--- src/rtl/apb4_slave_if.sv ---
// APB4 slave front-end: sequences SETUP/ACCESS, holds the transfer stable for
// the register bank and returns PREADY/PRDATA/PSLVERR, with a response timeout.
module apb4_slave_if #(
  parameter int ADDR_W    = 12,
  parameter int DATA_W    = 32,
  parameter int TIMEOUT   = 16,
  parameter int PRIV_ONLY = 0
) (
  input  logic                  clk,
  input  logic                  rst,
  input  logic                  psel,
  input  logic                  penable,
  input  logic                  pwrite,
  input  logic [ADDR_W-1:0]     paddr,
  input  logic [DATA_W-1:0]     pwdata,
  input  logic [DATA_W/8-1:0]   pstrb,
  input  logic [2:0]            pprot,
  output logic                  pready,
  output logic [DATA_W-1:0]     prdata,
  output logic                  pslverr,
  output logic [ADDR_W-1:0]     addr,
  output logic [DATA_W-1:0]     wdata,
  output logic [DATA_W/8-1:0]   w_strb,
  output logic                  write_en,
  output logic                  read_en,
  input  logic [DATA_W-1:0]     rdata,
  input  logic                  rd_ready,
  input  logic                  wr_ready,
  input  logic                  err_resp
);
  localparam int               CNT_W   = $clog2(TIMEOUT);
  localparam logic [CNT_W-1:0] CNT_MAX = CNT_W'(TIMEOUT - 1);

  typedef enum logic [1:0] {IDLE, ACCESS, WAIT, RESP} state_t;
  state_t state, state_nxt;

  logic             is_wr;
  logic [CNT_W-1:0] cnt;
  logic             setup, priv_rej, zero_strb, rd_done, wr_done, tmo;
  logic             unused_prot;

  assign unused_prot = &{1'b0, pprot[2:1]};

  assign setup     = (state == IDLE) && psel && !penable;
  assign priv_rej  = (PRIV_ONLY != 0) && !pprot[0];
  assign zero_strb = pwrite && (pstrb == '0);
  assign rd_done   = (state == WAIT) && !is_wr && rd_ready;
  assign wr_done   = (state == WAIT) &&  is_wr && wr_ready;
  // A ready arriving on the last allowed WAIT cycle still wins over the timeout.
  assign tmo       = (state == WAIT) && !rd_done && !wr_done && (cnt == CNT_MAX);

  always_ff @(posedge clk) begin
    if (rst) state <= IDLE;
    else     state <= state_nxt;
  end

  always_comb begin
    state_nxt = state;
    write_en  = 1'b0;
    read_en   = 1'b0;
    pready    = 1'b0;
    case (state)
      IDLE: begin
        if (setup) state_nxt = (priv_rej || zero_strb) ? RESP : ACCESS;
      end
      ACCESS: begin
        write_en  = is_wr;
        read_en   = !is_wr;
        state_nxt = psel ? WAIT : IDLE;
      end
      WAIT: begin
        read_en = !is_wr;
        if (!psel)                          state_nxt = IDLE;
        else if (rd_done || wr_done || tmo) state_nxt = RESP;
      end
      RESP: begin
        pready    = 1'b1;
        state_nxt = IDLE;
      end
      default: state_nxt = IDLE;
    endcase
  end

  always_ff @(posedge clk) begin
    if (rst) begin
      addr    <= '0;
      wdata   <= '0;
      w_strb  <= '0;
      is_wr   <= 1'b0;
      cnt     <= '0;
      prdata  <= '0;
      pslverr <= 1'b0;
    end else begin
      // Early rejects load their final error flag here and skip the bank.
      if (setup) begin
        addr    <= paddr;
        wdata   <= pwdata;
        w_strb  <= pstrb;
        is_wr   <= pwrite;
        pslverr <= priv_rej;
      end
      if (state == ACCESS) cnt <= '0;
      if (state == WAIT && psel) begin
        if (rd_done) begin
          prdata  <= rdata;
          pslverr <= err_resp;
        end else if (wr_done) begin
          pslverr <= 1'b0;
        end else if (tmo) begin
          prdata  <= '0;
          pslverr <= 1'b1;
        end else begin
          cnt <= cnt + 1'b1;
        end
      end
      if (state == RESP) pslverr <= 1'b0;
    end
  end
endmodule
--- config.mk ---
export PLATFORM = asap7
export DESIGN_NAME = apb4_slave_if
export DESIGN_NICKNAME = d
export VERILOG_FILES = /design/src/rtl/apb4_slave_if.sv
export SDC_FILE = /design/constraint.sdc
export NUM_CORES = 1
export LEC_CHECK = 0
export ABC_AREA = 1
export ABC_CLOCK_PERIOD_IN_PS = 678
export BUFFER_PORTS_ARGS = -buffer_cell BUFx2_ASAP7_75t_R
export CAP_MARGIN = 20
export CORE_MARGIN = 1
export CORE_UTILIZATION = 46
export CORNER = WC
export CTS_BUF_LIST = BUFx8_ASAP7_75t_R BUFx16f_ASAP7_75t_R
export DETAILED_ROUTE_END_ITERATION = 6
export MAX_ROUTING_LAYER = M5
export PLACE_DENSITY = 0.75
export SLEW_MARGIN = 20
export SYNTH_ARGS = -nofsm -noshare
export SYNTH_HDL_FRONTEND = slang
export SYNTH_SLANG_ARGS = --single-unit
--- constraint.sdc ---
# times in ps, capacitances in fF
create_clock -name clk -period 678 [get_ports clk]
set_input_delay 67.8 -clock clk [delete_from_list [all_inputs] [get_ports clk]]
set_output_delay 67.8 -clock clk [all_outputs]
set_load 5 [all_outputs]
--- asap7_excerpts/config.mk ---
# Some lines of asap7/config.mk
# A value set with ?= is a default, which the design's own settings replace.
export DONT_USE_CELLS          = *x1p*_ASAP7* *xp*_ASAP7*
export DONT_USE_CELLS          += SDF* ICG*
export IO_PLACER_H             ?= M4
export IO_PLACER_V             ?= M5
export PLACE_DENSITY ?= 0.60
export MIN_ROUTING_LAYER       ?= M2
export MIN_CLK_ROUTING_LAYER   ?= M4
export MAX_ROUTING_LAYER       ?= M7
--- asap7_excerpts/tech.lef ---
# Some lines of asap7/lef/asap7_tech_1x_201209.lef
LAYER M2
  TYPE ROUTING ;
  DIRECTION HORIZONTAL ;
  WIDTH 0.018 ;
  PITCH 0.045 0.036 ;
END M2
LAYER M3
  TYPE ROUTING ;
  DIRECTION VERTICAL ;
  PITCH 0.036 ;
  WIDTH 0.018 ;
END M3
LAYER M4
  TYPE ROUTING ;
  DIRECTION HORIZONTAL ;
  PITCH 0.048 ;
  WIDTH 0.024 ;
END M4
LAYER M5
  TYPE ROUTING ;
  DIRECTION VERTICAL ;
  PITCH 0.048 ;
  WIDTH 0.024 ;
END M5
LAYER M6
  TYPE ROUTING ;
  DIRECTION HORIZONTAL ;
  PITCH 0.064 ;
  WIDTH 0.032 ;
END M6
LAYER M7
  TYPE ROUTING ;
  DIRECTION VERTICAL ;
  PITCH 0.064 ;
  WIDTH 0.032 ;
  TYPE ROUTING ;
  DIRECTION VERTICAL ;
END M7
# Some lines of asap7/lef/asap7sc7p5t_28_R_1x_220121a.lef
SITE asap7sc7p5t
  CLASS CORE ;
  SIZE 0.054 BY 0.270 ;
END asap7sc7p5t
--- asap7_excerpts/setRC.tcl ---
# Some lines of asap7/setRC.tcl
# Resistance in kohm and capacitance in fF, per um of wire. Final timing uses extracted values instead.
set_layer_rc -layer M2 -resistance 4.62311E-02 -capacitance 1.84542E-01
set_layer_rc -layer M3 -resistance 3.63251E-02 -capacitance 1.53955E-01
set_layer_rc -layer M4 -resistance 2.03083E-02 -capacitance 1.89434E-01
set_layer_rc -layer M5 -resistance 1.93005E-02 -capacitance 1.71593E-01
set_layer_rc -layer M6 -resistance 1.18619E-02 -capacitance 1.76146E-01
set_layer_rc -layer M7 -resistance 1.25311E-02 -capacitance 1.47030E-01
set_wire_rc -signal -resistance 3.23151E-02 -capacitance 1.73323E-01
set_wire_rc -clock -resistance 5.13971E-02 -capacitance 1.44549E-01
--- asap7_excerpts/cells.lib ---
/* Excerpt of the cell library that the flow read, with its values unchanged. Cells: for some kinds
   of gate, the type with the most instances after synthesis (run 1). Some cells of the worst setup
   path after layout (run 1) are included. Delay tables are given for some arcs of that path. Units
   and nominal conditions, the same in each file, are given once. Other cells, attributes and tables
   are omitted. */
/* asap7/lib/NLDM/asap7sc7p5t_AO_RVT_SS_nldm_211120.lib.gz */
library (asap7sc7p5t_AO_RVT_SS_nldm_211120) {
  delay_model : table_lookup;
  capacitive_load_unit (1,ff);
  leakage_power_unit : "1pW";
  time_unit : "1ps";
  voltage_unit : "1V";
  nom_temperature : 100;
  nom_voltage : 0.63;
  operating_conditions (PVT_0P63V_100C) {
    process : 1;
    temperature : 100;
    voltage : 0.63;
  }
  lu_table_template (delay_template_7x7_x1) {
    variable_1 : input_net_transition;
    variable_2 : total_output_net_capacitance;
  }
  cell (AOI21x1_ASAP7_75t_R) {
    area : 0.11664;
    leakage_power () {
      value : 1808.77;
    }
    pin (Y) {
      direction : output;
      function : "(!A1 * !B) + (!A2 * !B)";
      timing () {
        related_pin : "A2";
        timing_sense : negative_unate;
        timing_type : combinational;
        cell_rise (delay_template_7x7_x1) {
          index_1 ("5, 10, 20, 40, 80, 160, 320");
          index_2 ("0.36, 0.72, 1.44, 2.88, 5.76, 11.52, 23.04");
          values ( \
            "12.5109, 14.838, 19.4455, 28.5967, 46.8341, 83.2848, 156.095", \
            "13.9075, 16.2542, 20.8773, 30.0598, 48.3105, 84.7338, 157.555", \
            "16.424, 18.8221, 23.4439, 32.6812, 50.951, 87.3792, 160.26", \
            "19.9613, 22.8421, 28.1972, 37.7186, 55.9967, 92.5412, 165.263", \
            "24.6821, 28.2825, 34.9589, 46.445, 66.3129, 102.806, 175.137", \
            "30.551, 35.4307, 43.721, 58.2718, 82.5245, 122.307, 196.061", \
            "38.846, 44.9548, 55.9164, 74.4732, 104.993, 154.73, 236.706" \
          );
        }
      }
    }
    pin (A1) {
      direction : input;
      capacitance : 1.02945;
    }
    pin (A2) {
      direction : input;
      capacitance : 0.885352;
    }
    pin (B) {
      direction : input;
      capacitance : 1.06635;
    }
  }
}
/* asap7/lib/NLDM/asap7sc7p5t_INVBUF_RVT_SS_nldm_220122.lib.gz */
library (asap7sc7p5t_INVBUF_RVT_SS_nldm_211120) {
  cell (INVx1_ASAP7_75t_R) {
    area : 0.04374;
    leakage_power () {
      value : 707.158;
    }
    pin (Y) {
      direction : output;
      function : "!A";
    }
    pin (A) {
      direction : input;
      capacitance : 0.578766;
    }
  }
}
/* asap7/lib/NLDM/asap7sc7p5t_OA_RVT_SS_nldm_211120.lib.gz */
library (asap7sc7p5t_OA_RVT_SS_nldm_211120) {
  cell (OA21x2_ASAP7_75t_R) {
    area : 0.10206;
    leakage_power () {
      value : 2495.68;
    }
    pin (Y) {
      direction : output;
      function : "(A1 * B) + (A2 * B)";
    }
    pin (A1) {
      direction : input;
      capacitance : 0.513005;
    }
    pin (A2) {
      direction : input;
      capacitance : 0.542924;
    }
    pin (B) {
      direction : input;
      capacitance : 0.531608;
    }
  }
}
/* asap7/lib/NLDM/asap7sc7p5t_SEQ_RVT_SS_nldm_220123.lib */
library (asap7sc7p5t_SEQ_RVT_SS_nldm_220123) {
  lu_table_template (delay_template_7x7) {
    variable_1 : input_net_transition;
    variable_2 : total_output_net_capacitance;
  }
  cell (DFFHQNx1_ASAP7_75t_R) {
    area : 0.2916;
    leakage_power () {
      value : 3148.24;
    }
    pin (QN) {
      direction : output;
      function : "IQN";
      timing () {
        related_pin : "CLK";
        timing_sense : non_unate;
        timing_type : rising_edge;
        cell_fall (delay_template_7x7) {
          index_1 ("5, 10, 20, 40, 80, 160, 320");
          index_2 ("0.72, 1.44, 2.88, 5.76, 11.52, 23.04, 46.08");
          values ( \
            "68.9433, 77.2515, 90.3294, 109.369, 140.568, 197.644, 309.42", \
            "70.7562, 79.0601, 92.1511, 111.196, 142.39, 199.458, 311.233", \
            "74.375, 82.6789, 95.7604, 114.813, 145.952, 203.077, 314.854", \
            "81.2066, 89.5065, 102.591, 121.647, 152.842, 209.916, 321.694", \
            "91.8459, 100.137, 113.216, 132.27, 163.476, 220.554, 332.333", \
            "106.723, 115.02, 128.135, 147.19, 178.431, 235.508, 347.295", \
            "127.73, 135.986, 149.019, 168.13, 199.333, 256.593, 368.331" \
          );
        }
      }
    }
    pin (CLK) {
      direction : input;
      capacitance : 0.446638;
    }
    pin (D) {
      direction : input;
      capacitance : 0.524726;
    }
    ff (IQN,IQNN) {
      clocked_on : "CLK";
      next_state : "!D";
    }
  }
}
/* asap7/lib/NLDM/asap7sc7p5t_SIMPLE_RVT_SS_nldm_211120.lib.gz */
library (asap7sc7p5t_SIMPLE_RVT_SS_nldm_211120) {
  lu_table_template (delay_template_7x7_x1) {
    variable_1 : input_net_transition;
    variable_2 : total_output_net_capacitance;
  }
  cell (NAND2x1_ASAP7_75t_R) {
    area : 0.08748;
    pin (Y) {
      direction : output;
      function : "(!A) + (!B)";
      timing () {
        related_pin : "B";
        timing_sense : negative_unate;
        timing_type : combinational;
        cell_fall (delay_template_7x7_x1) {
          index_1 ("5, 10, 20, 40, 80, 160, 320");
          index_2 ("0.72, 1.44, 2.88, 5.76, 11.52, 23.04, 46.08");
          values ( \
            "9.04854, 12.295, 18.7377, 31.3295, 56.5121, 106.926, 207.685", \
            "10.6959, 13.9157, 20.2713, 32.9274, 58.1465, 108.504, 209.284", \
            "13.6523, 17.3212, 23.6727, 36.3268, 61.5266, 111.892, 212.49", \
            "17.6222, 22.6604, 30.5918, 43.5317, 68.4885, 118.522, 219.377", \
            "22.5577, 29.4689, 40.4363, 56.6554, 82.4762, 132.469, 232.882", \
            "28.3729, 38.0318, 53.0942, 75.6394, 108.877, 159.779, 261.03", \
            "34.65, 47.8183, 68.7592, 99.8869, 144.873, 213.552, 318.866" \
          );
        }
      }
    }
    pin (A) {
      direction : input;
      capacitance : 0.924899;
    }
    pin (B) {
      direction : input;
      capacitance : 0.924444;
    }
  }
}
======== The excerpt's cells in the synthesized netlist (run 1) ========
cells by type
  cell type                      count  total area (µm²)
  OA21x2                         99     10.104
  INVx1                          94     4.112
  DFFHQNx1                       88     25.661
  AOI21x1                        40     4.666
  NAND2x1                        12     1.050
  types not in the excerpt (19)  130    15.017
  total                          463    60.609

======== Slew, load and delay along the final worst setup path (run 1) ========
With extracted wires. A load is pins plus wire; the timer also models wire resistance, so a delay can differ from the table's value at that load.
launch
  kind .................................... reg2reg
  launch clock arrival .................... 76.3 ps
arc by arc
  cell type  arc        transitions   wire delay to the input (ps)  input transition (ps)  load (fF)  cell delay (ps)
  DFFHQNx1   CLK -> QN  rise -> fall  0.0                           25.1                   5.16       112.2
  INVx2      A -> Y     fall -> rise  0.5                           79.4                   4.15       40.9
  NOR2x2     B -> Y     rise -> fall  0.3                           51.5                   3.27       29.8
  NAND2x2    B -> Y     fall -> rise  0.2                           44.9                   14.90      69.4
  BUFx2      A -> Y     rise -> rise  1.9                           121.3                  28.47      138.7
  NOR2x1     B -> Y     rise -> fall  1.6                           222.2                  2.20       65.3
  OAI21x1    B -> Y     fall -> rise  0.2                           70.2                   4.08       40.3
  NAND2x1    B -> Y     rise -> fall  0.5                           71.3                   1.11       25.0
  AOI21x1    A2 -> Y    fall -> rise  0.1                           29.5                   0.66       20.3
at the end point
  arrival ................................. 623.4 ps
  data required time ...................... 732.4 ps
  setup slack ............................. 108.9 ps

==> results by group, run 1 <==
Route
  – Via count: 4351
  – DR WL/cell: 1.71 microns
  – Drt pass-1 iters: 2
  – Final WL: 1.22 mm
  – Number of remaining DRC errors: 0
  – Via/cell ratio: 6.11
  – Final ANT Viol Nets: 0
  – Initial DRC count: 38

Clock network
  – CTS Root Cell: BUFx8
  – Worst-skew pair later-pin latency: 77 ps
  – Worst-case clock buffer depth: 2
  – Total CTS buffers: 9
  – CTS tree: done
  – Clock slew at reported path FFs: 25 ps
  – H-tree depth: 3
  – Setup Fix Bufs, Post-CTS: 0
  – Hold buffer count at cts: 0
  – Clock sink count: 88
  – Post-cts resize count: 0

STA
  – Final Critical Period: 569 ps
  – Fin Setup TNS: 0 ps
  – Normalized max-slew margin: 0.302
  – WHS: 24.8 ps
  – Setup violations, final: 0
  – Period utilization: 0.839
  – RSZ-0062 raised after global routing: false
  – Peak Freq: 1.76 GHz
  – Slew @ Worst Pin: 223 ps
  – Endpoints failing hold: 0
  – Clock Skew: 4.95 ps
  – Max Slew Vio Count: 0

Final layout
  – Layout net count: 714
  – ANT cells: 0
  – Most common cell after layout, fill and taps aside: BUFx2
  – Commonest non-fill, non-tap cells in the layout: BUFx2, OA21x2, INVx1
  – Non-filler instance count after layout: 712
  – Synth-to-layout area growth: 25.1%
  – Share of post-route cells with drive strength above 1: 0.530
  – Final core utilization: 0.584

Job
  – Max cap viols: 0

Yosys
  – Net Count, Synth: 554
  – Seq cells post-synth: 88
  – Syn Area/Cell: 0.131 sq um
  – Synth Instances: 463
  – Synth unique cells: 24
  – Mapped cell area: 60.6 sq um
  – Seq/Total Area, Yosys: 0.423
  – Synth warnings: 1

Floorplanning
  – Core Area: 130 sq um
  – I/O pin count: 175
  – Die Width: 13.5 microns
  – Initial Util: 0.467
  – Die area: 182 sq um
  – Die Ht: 13.5 microns
  – Row count: 42

Global route
  – First-pass GRT wire length: 1.92 mm
  – Grt ovf: 0
  – Vias in the first global route: 4165
  – Pin count of the biggest net entering global routing: 52
  – Total GRT Usage: 0.108

Setup path
  – Critical path class: register to register
  – Startpoint types: register
  – CP arrival: 623 ps
  – Max FO, Critical Path: 25
  – Crit. End Element: register
  – Required @ worst endpoint: 732 ps

Placed design
  – PortBufs: 171
  – Placed Cells incl. Taps: 696
  – DP HPWL: 928 microns
  – RePlAce Congestion: 0.608

Pwr
  – Tot Pwr: 272 uW
  – Leakage: 978 nW
  – Worst IR drop on VDD: 1.81 mV
  – Power Dens Cells: 3590 mW/mm^2

Hold path
  – Hold WC Path Type: input port to register

Run status
  – Status: finished, final reports clean
-- critical path, stage by stage, from the launching register on --
cell and delay, ps:
DFFHQNx1 112, INVx2 41, NOR2x2 30, NAND2x2 69, BUFx2 139, NOR2x1 65, OAI21x1 40, NAND2x1 25
AOI21x1 20
-- cell usage after synthesis --
| cell | number | area share |
|---|---|---|
| AOI21x1 | 40 | 0.077 |
| INVx2 | 3 | 0.0029 |
| NOR3x1 | 2 | 0.0053 |
| AND2x4 | 1 | 0.0024 |
| AND3x1 | 2 | 0.0029 |
| OAI21x1 | 37 | 0.071 |
| NOR2x2 | 2 | 0.0048 |
| AND2x2 | 3 | 0.0043 |
| AOI211x1 | 1 | 0.0029 |
| OA211x2 | 1 | 0.0019 |
| BUFx12f | 3 | 0.013 |
| BUFx4f | 1 | 0.0019 |
| BUFx3 | 4 | 0.0058 |
| NAND3x1 | 2 | 0.0053 |
| INVx1 | 94 | 0.068 |
| AO21x1 | 2 | 0.0029 |
| OR3x1 | 3 | 0.0043 |
| NOR2x1 | 12 | 0.017 |
| NAND2x1 | 12 | 0.017 |
| AOI22x1 | 1 | 0.0024 |
| NAND2x2 | 30 | 0.072 |
| BUFx2 | 20 | 0.024 |
| DFFHQNx1 | 88 | 0.42 |
| OA21x2 | 99 | 0.17 |
-- where the power goes --
part | internal, mW | switching [mW]
Clock | 0.0487 | 0.0419
Combinational | 0.0217 | 0.0283
Sequential | 0.129 | 0.00198
Total | 0.199 | 0.0722
-- area by class of cell --
type	instances	area [sq um]
clock buffers	11	2.07
clock inverters	5	0.321
fillers	684	54.0
inverters	97	4.32
multi-input cells	250	27.9
flip-flops and latches	88	25.7
well taps	84	2.45
repair buffers	177	13.0
-- path summary, 6_finish.rpt --
path / start / end / slack, ps / depth (start not counted)
setup / recovery: state[0] / cnt[0] / 109 / 8
hold / removal: err_resp / pslverr / 25 / 3
setup reg to reg: state[0] / cnt[0] / 109 / 8
hold reg to reg: prdata[0] / prdata[0] / 92 / 3
-- stage by stage --
step | cell area, sq um | setup slack [ps]
after floorplan | 60.6 | 300
after global placement | 73.4 | 110
after detailed placement | 73.4 | 102
after CTS | 75.8 | 102
after global routing | 75.8 | 79.2
final | 75.8 | 109
-- state kept, by name (all words and copies together) (netlist names) --
signal,count
addr,12
prdata,32
w_strb,4
is_wr,1
cnt,4
pslverr,1
wdata,32
state,2
-- kinds of logic after synthesis --
| logic type | after synthesis | synth area share |
|---|---|---|
| flops | 88 | 0.423 |
| buf+inv | 125 | 0.115 |
| compound gates | 181 | 0.325 |
| simple gates | 69 | 0.136 |
-- routing by layer --
| layer | wire, microns | up-vias | GRT usage | share of wire |
|---|---|---|---|---|
| M1 | - | 1780 | - | - |
| M2 | 476 | 2192 | 0.179 | 0.39 |
| M3 | 498 | 283 | 0.142 | 0.41 |
| M4 | 157 | 96 | 0.0495 | 0.13 |
| M5 | 84 | 0 | 0.0411 | 0.069 |
| M6 | 0 | 0 | - | 0 |
| M7 | 0 | - | - | 0 |
Power figures use the tool's default switching activity.
==> inputs of run 2 (changes only) <==
--- a/config.mk
+++ b/config.mk
@@ -6,7 +6,7 @@
 export NUM_CORES = 1
 export LEC_CHECK = 0
 export ABC_AREA = 1
-export ABC_CLOCK_PERIOD_IN_PS = 678
+export ABC_CLOCK_PERIOD_IN_PS = 460
 export BUFFER_PORTS_ARGS = -buffer_cell BUFx2_ASAP7_75t_R
 export CAP_MARGIN = 20
 export CORE_MARGIN = 1
@@ -15,7 +15,7 @@
 export CTS_BUF_LIST = BUFx8_ASAP7_75t_R BUFx16f_ASAP7_75t_R
 export DETAILED_ROUTE_END_ITERATION = 6
 export MAX_ROUTING_LAYER = M5
-export PLACE_DENSITY = 0.75
+export PLACE_DENSITY = 0.78
 export SLEW_MARGIN = 20
 export SYNTH_ARGS = -nofsm -noshare
 export SYNTH_HDL_FRONTEND = slang
==> constraint.sdc (replaced) <==
# times in ps, capacitances in fF
create_clock -name clk -period 460 [get_ports clk]
set_input_delay 46 -clock clk [delete_from_list [all_inputs] [get_ports clk]]
set_output_delay 46 -clock clk [all_outputs]
set_load 5 [all_outputs]
==> run 2 against run 1 <==
Largest cell class unchanged. Routed wire length did not move. Total power grew 44%. Non-clock buffer count increased by 4. Final cell count increased by 0.42%. Critical path depth is 1 lower. Largest power group unchanged. Clock skew shrank 0.31 ps. Core utilization rose by 0.22 points. Sequential share of layout area decreased by 0.13 points. First-iteration DRC count up 130%. Worst setup slack got worse by 81 ps. Hold slack lost 22 ps. Combinational power rose by 48%.
==> results by group, run 2 (synthesis gave the netlist of run 1 again) <==
Run status
  – Status: finished, final reports clean

Final layout
  – ANT cells: 0
  – Top flop regs: prdata (32), wdata (32), addr (12)
  – Most common cell after layout, fill and taps aside: BUFx2
  – Synth-to-layout area growth: 25.6%
  – Commonest non-fill, non-tap cells in the layout: BUFx2, OA21x2, INVx1
  – Share of post-route cells with drive strength above 1: 0.531
  – Layout net count: 718

Clock network
  – CTS Root Cell: BUFx8
  – Worst-skew pair later-pin latency: 77 ps
  – H-tree depth: 3
  – Post-cts resize count: 0
  – Total CTS buffers: 9
  – Clock sink count: 88
  – CTS tree: done
  – Worst-case clock buffer depth: 2
  – Clock slew at reported path FFs: 26 ps

Route
  – Final ANT Viol Nets: 0
  – Via count: 4425
  – Initial DRC count: 88
  – DR WL/cell: 1.70 microns
  – Final WL: 1.22 mm
  – WL M3: 513 microns
  – M4 WL: 155 microns
  – Number of remaining DRC errors: 0
  – Via/cell ratio: 6.19
  – Drt pass-1 iters: 2
  – WL M2: 465 microns

Setup path
  – CP arrival: 497 ps
  – Critical path class: register to register
  – Startpoint types: register
  – Required @ worst endpoint: 525 ps
  – Crit. End Element: register
  – Max FO, Critical Path: 11

STA
  – Normalized max-slew margin: 0.294
  – Period utilization: 0.939
  – Max Slew Vio Count: 0
  – Clock Skew: 4.64 ps
  – Fin Setup TNS: 0 ps
  – Slew @ Worst Pin: 226 ps
  – Setup violations, final: 0
  – Peak Freq: 2.32 GHz
  – RSZ-0062 raised after global routing: false
  – Final Critical Period: 432 ps
  – Endpoints failing hold: 0

Placed design
  – PortBufs: 171
  – RePlAce Congestion: 0.624
  – DP HPWL: 925 microns

Pwr
  – Int Power: 288 uW
  – P_sw: 104 uW
  – Comb power frac: 0.191
  – Tot Pwr: 393 uW
  – Clk pwr share: 0.317
  – Sw frac: 0.264
  – Worst IR drop on VDD: 2.28 mV
  – Leakage: 985 nW
  – Sequential power share: 0.491
  – Power Dens Cells: 5160 mW/mm^2

Floorplanning
  – Core Area: 130 sq um
  – Row count: 42
  – Die Ht: 13.5 microns
  – Die Width: 13.5 microns
  – Initial Util: 0.467
  – Die area: 182 sq um
  – I/O pin count: 175

Global route
  – Total GRT Usage: 0.110
  – First-pass GRT wire length: 1.97 mm
  – Grt ovf: 0
  – Pin count of the biggest net entering global routing: 51
  – Vias in the first global route: 4348

Job
  – Max cap viols: 0

Hold path
  – Hold WC Path Type: input port to register
==> run 2: cell types whose count changed in the layout (fill, tap and decap cells not counted), sizes merged <==
cell	delta
BUF	+4
INV	-1
==> run 2: final cells by class <==
class	count	area (sq um)
well taps	84	2.45
inverters	97	4.30
multi-input cells	250	27.9
clock inverters	4	0.248
flip-flops and latches	88	25.7
fillers	684	53.7
repair buffers	181	13.6
clock buffers	11	1.92
==> run 2: critical path, cell delays in order (launching register included) <==
cell,delay (ps)
DFFHQNx1,111
INVx2,40
NOR2x2,30
NAND2x2,36
BUFx2,74
AOI211x1,66
AOI21x1,38
NOR2x1,22
==> run 2: timing repair <==
action	4_1_cts	5_1_grt
hold buffers	0	1
hold endpoints to repair	0	1
setup buffers	0	0
endpoints found under the setup margin	0	0
==> run 2: path summary, 6_finish.rpt <==
kind / start / endpoint / slack, ps / depth (start not counted)
worst max register to register: state[0] / state[1] / 28 / 7
worst min register to register: prdata[22] / prdata[22] / 92 / 3
worst max-delay path: state[0] / state[1] / 28 / 7
worst min-delay path: rdata[5] / prdata[5] / 3 / 3
==> run 2: layer usage <==
metal  share of wire  track usage  vias up
M5             0.067       0.0429        0
M1                 -            -     1787
M7                 0            -        -
M6                 0            -        0
M3              0.42        0.147      286
M4              0.13       0.0470       86
M2              0.38        0.184     2266
==> run 2: power by group through the flow <==
| stage | registers (mW) | logic [mW] | clock network (mW) |
|---|---|---|---|
| after floorplan | 0.199 | 0.0518 | 0 |
| after global placement | 0.199 | 0.0746 | 0 |
| after detailed placement | 0.199 | 0.0752 | 0 |
| after CTS | 0.193 | 0.0755 | 0.127 |
| after global routing | 0.193 | 0.0784 | 0.133 |
| final | 0.193 | 0.0750 | 0.125 |
==> run 2: metrics by stage <==
stage	hold slack (ps)	cell area (sq um)	utilization	std cells	setup slack, ps
global placement	86.9	73.9	0.569	699	42.5
CTS	2.23	76.0	0.586	714	25.6
floorplan	56.2	60.6	-	463	81.5
detailed placement	87.6	73.9	0.569	699	33.7
global route	0.336	76.1	0.586	715	12.2
finish	2.84	76.1	0.586	715	28.2
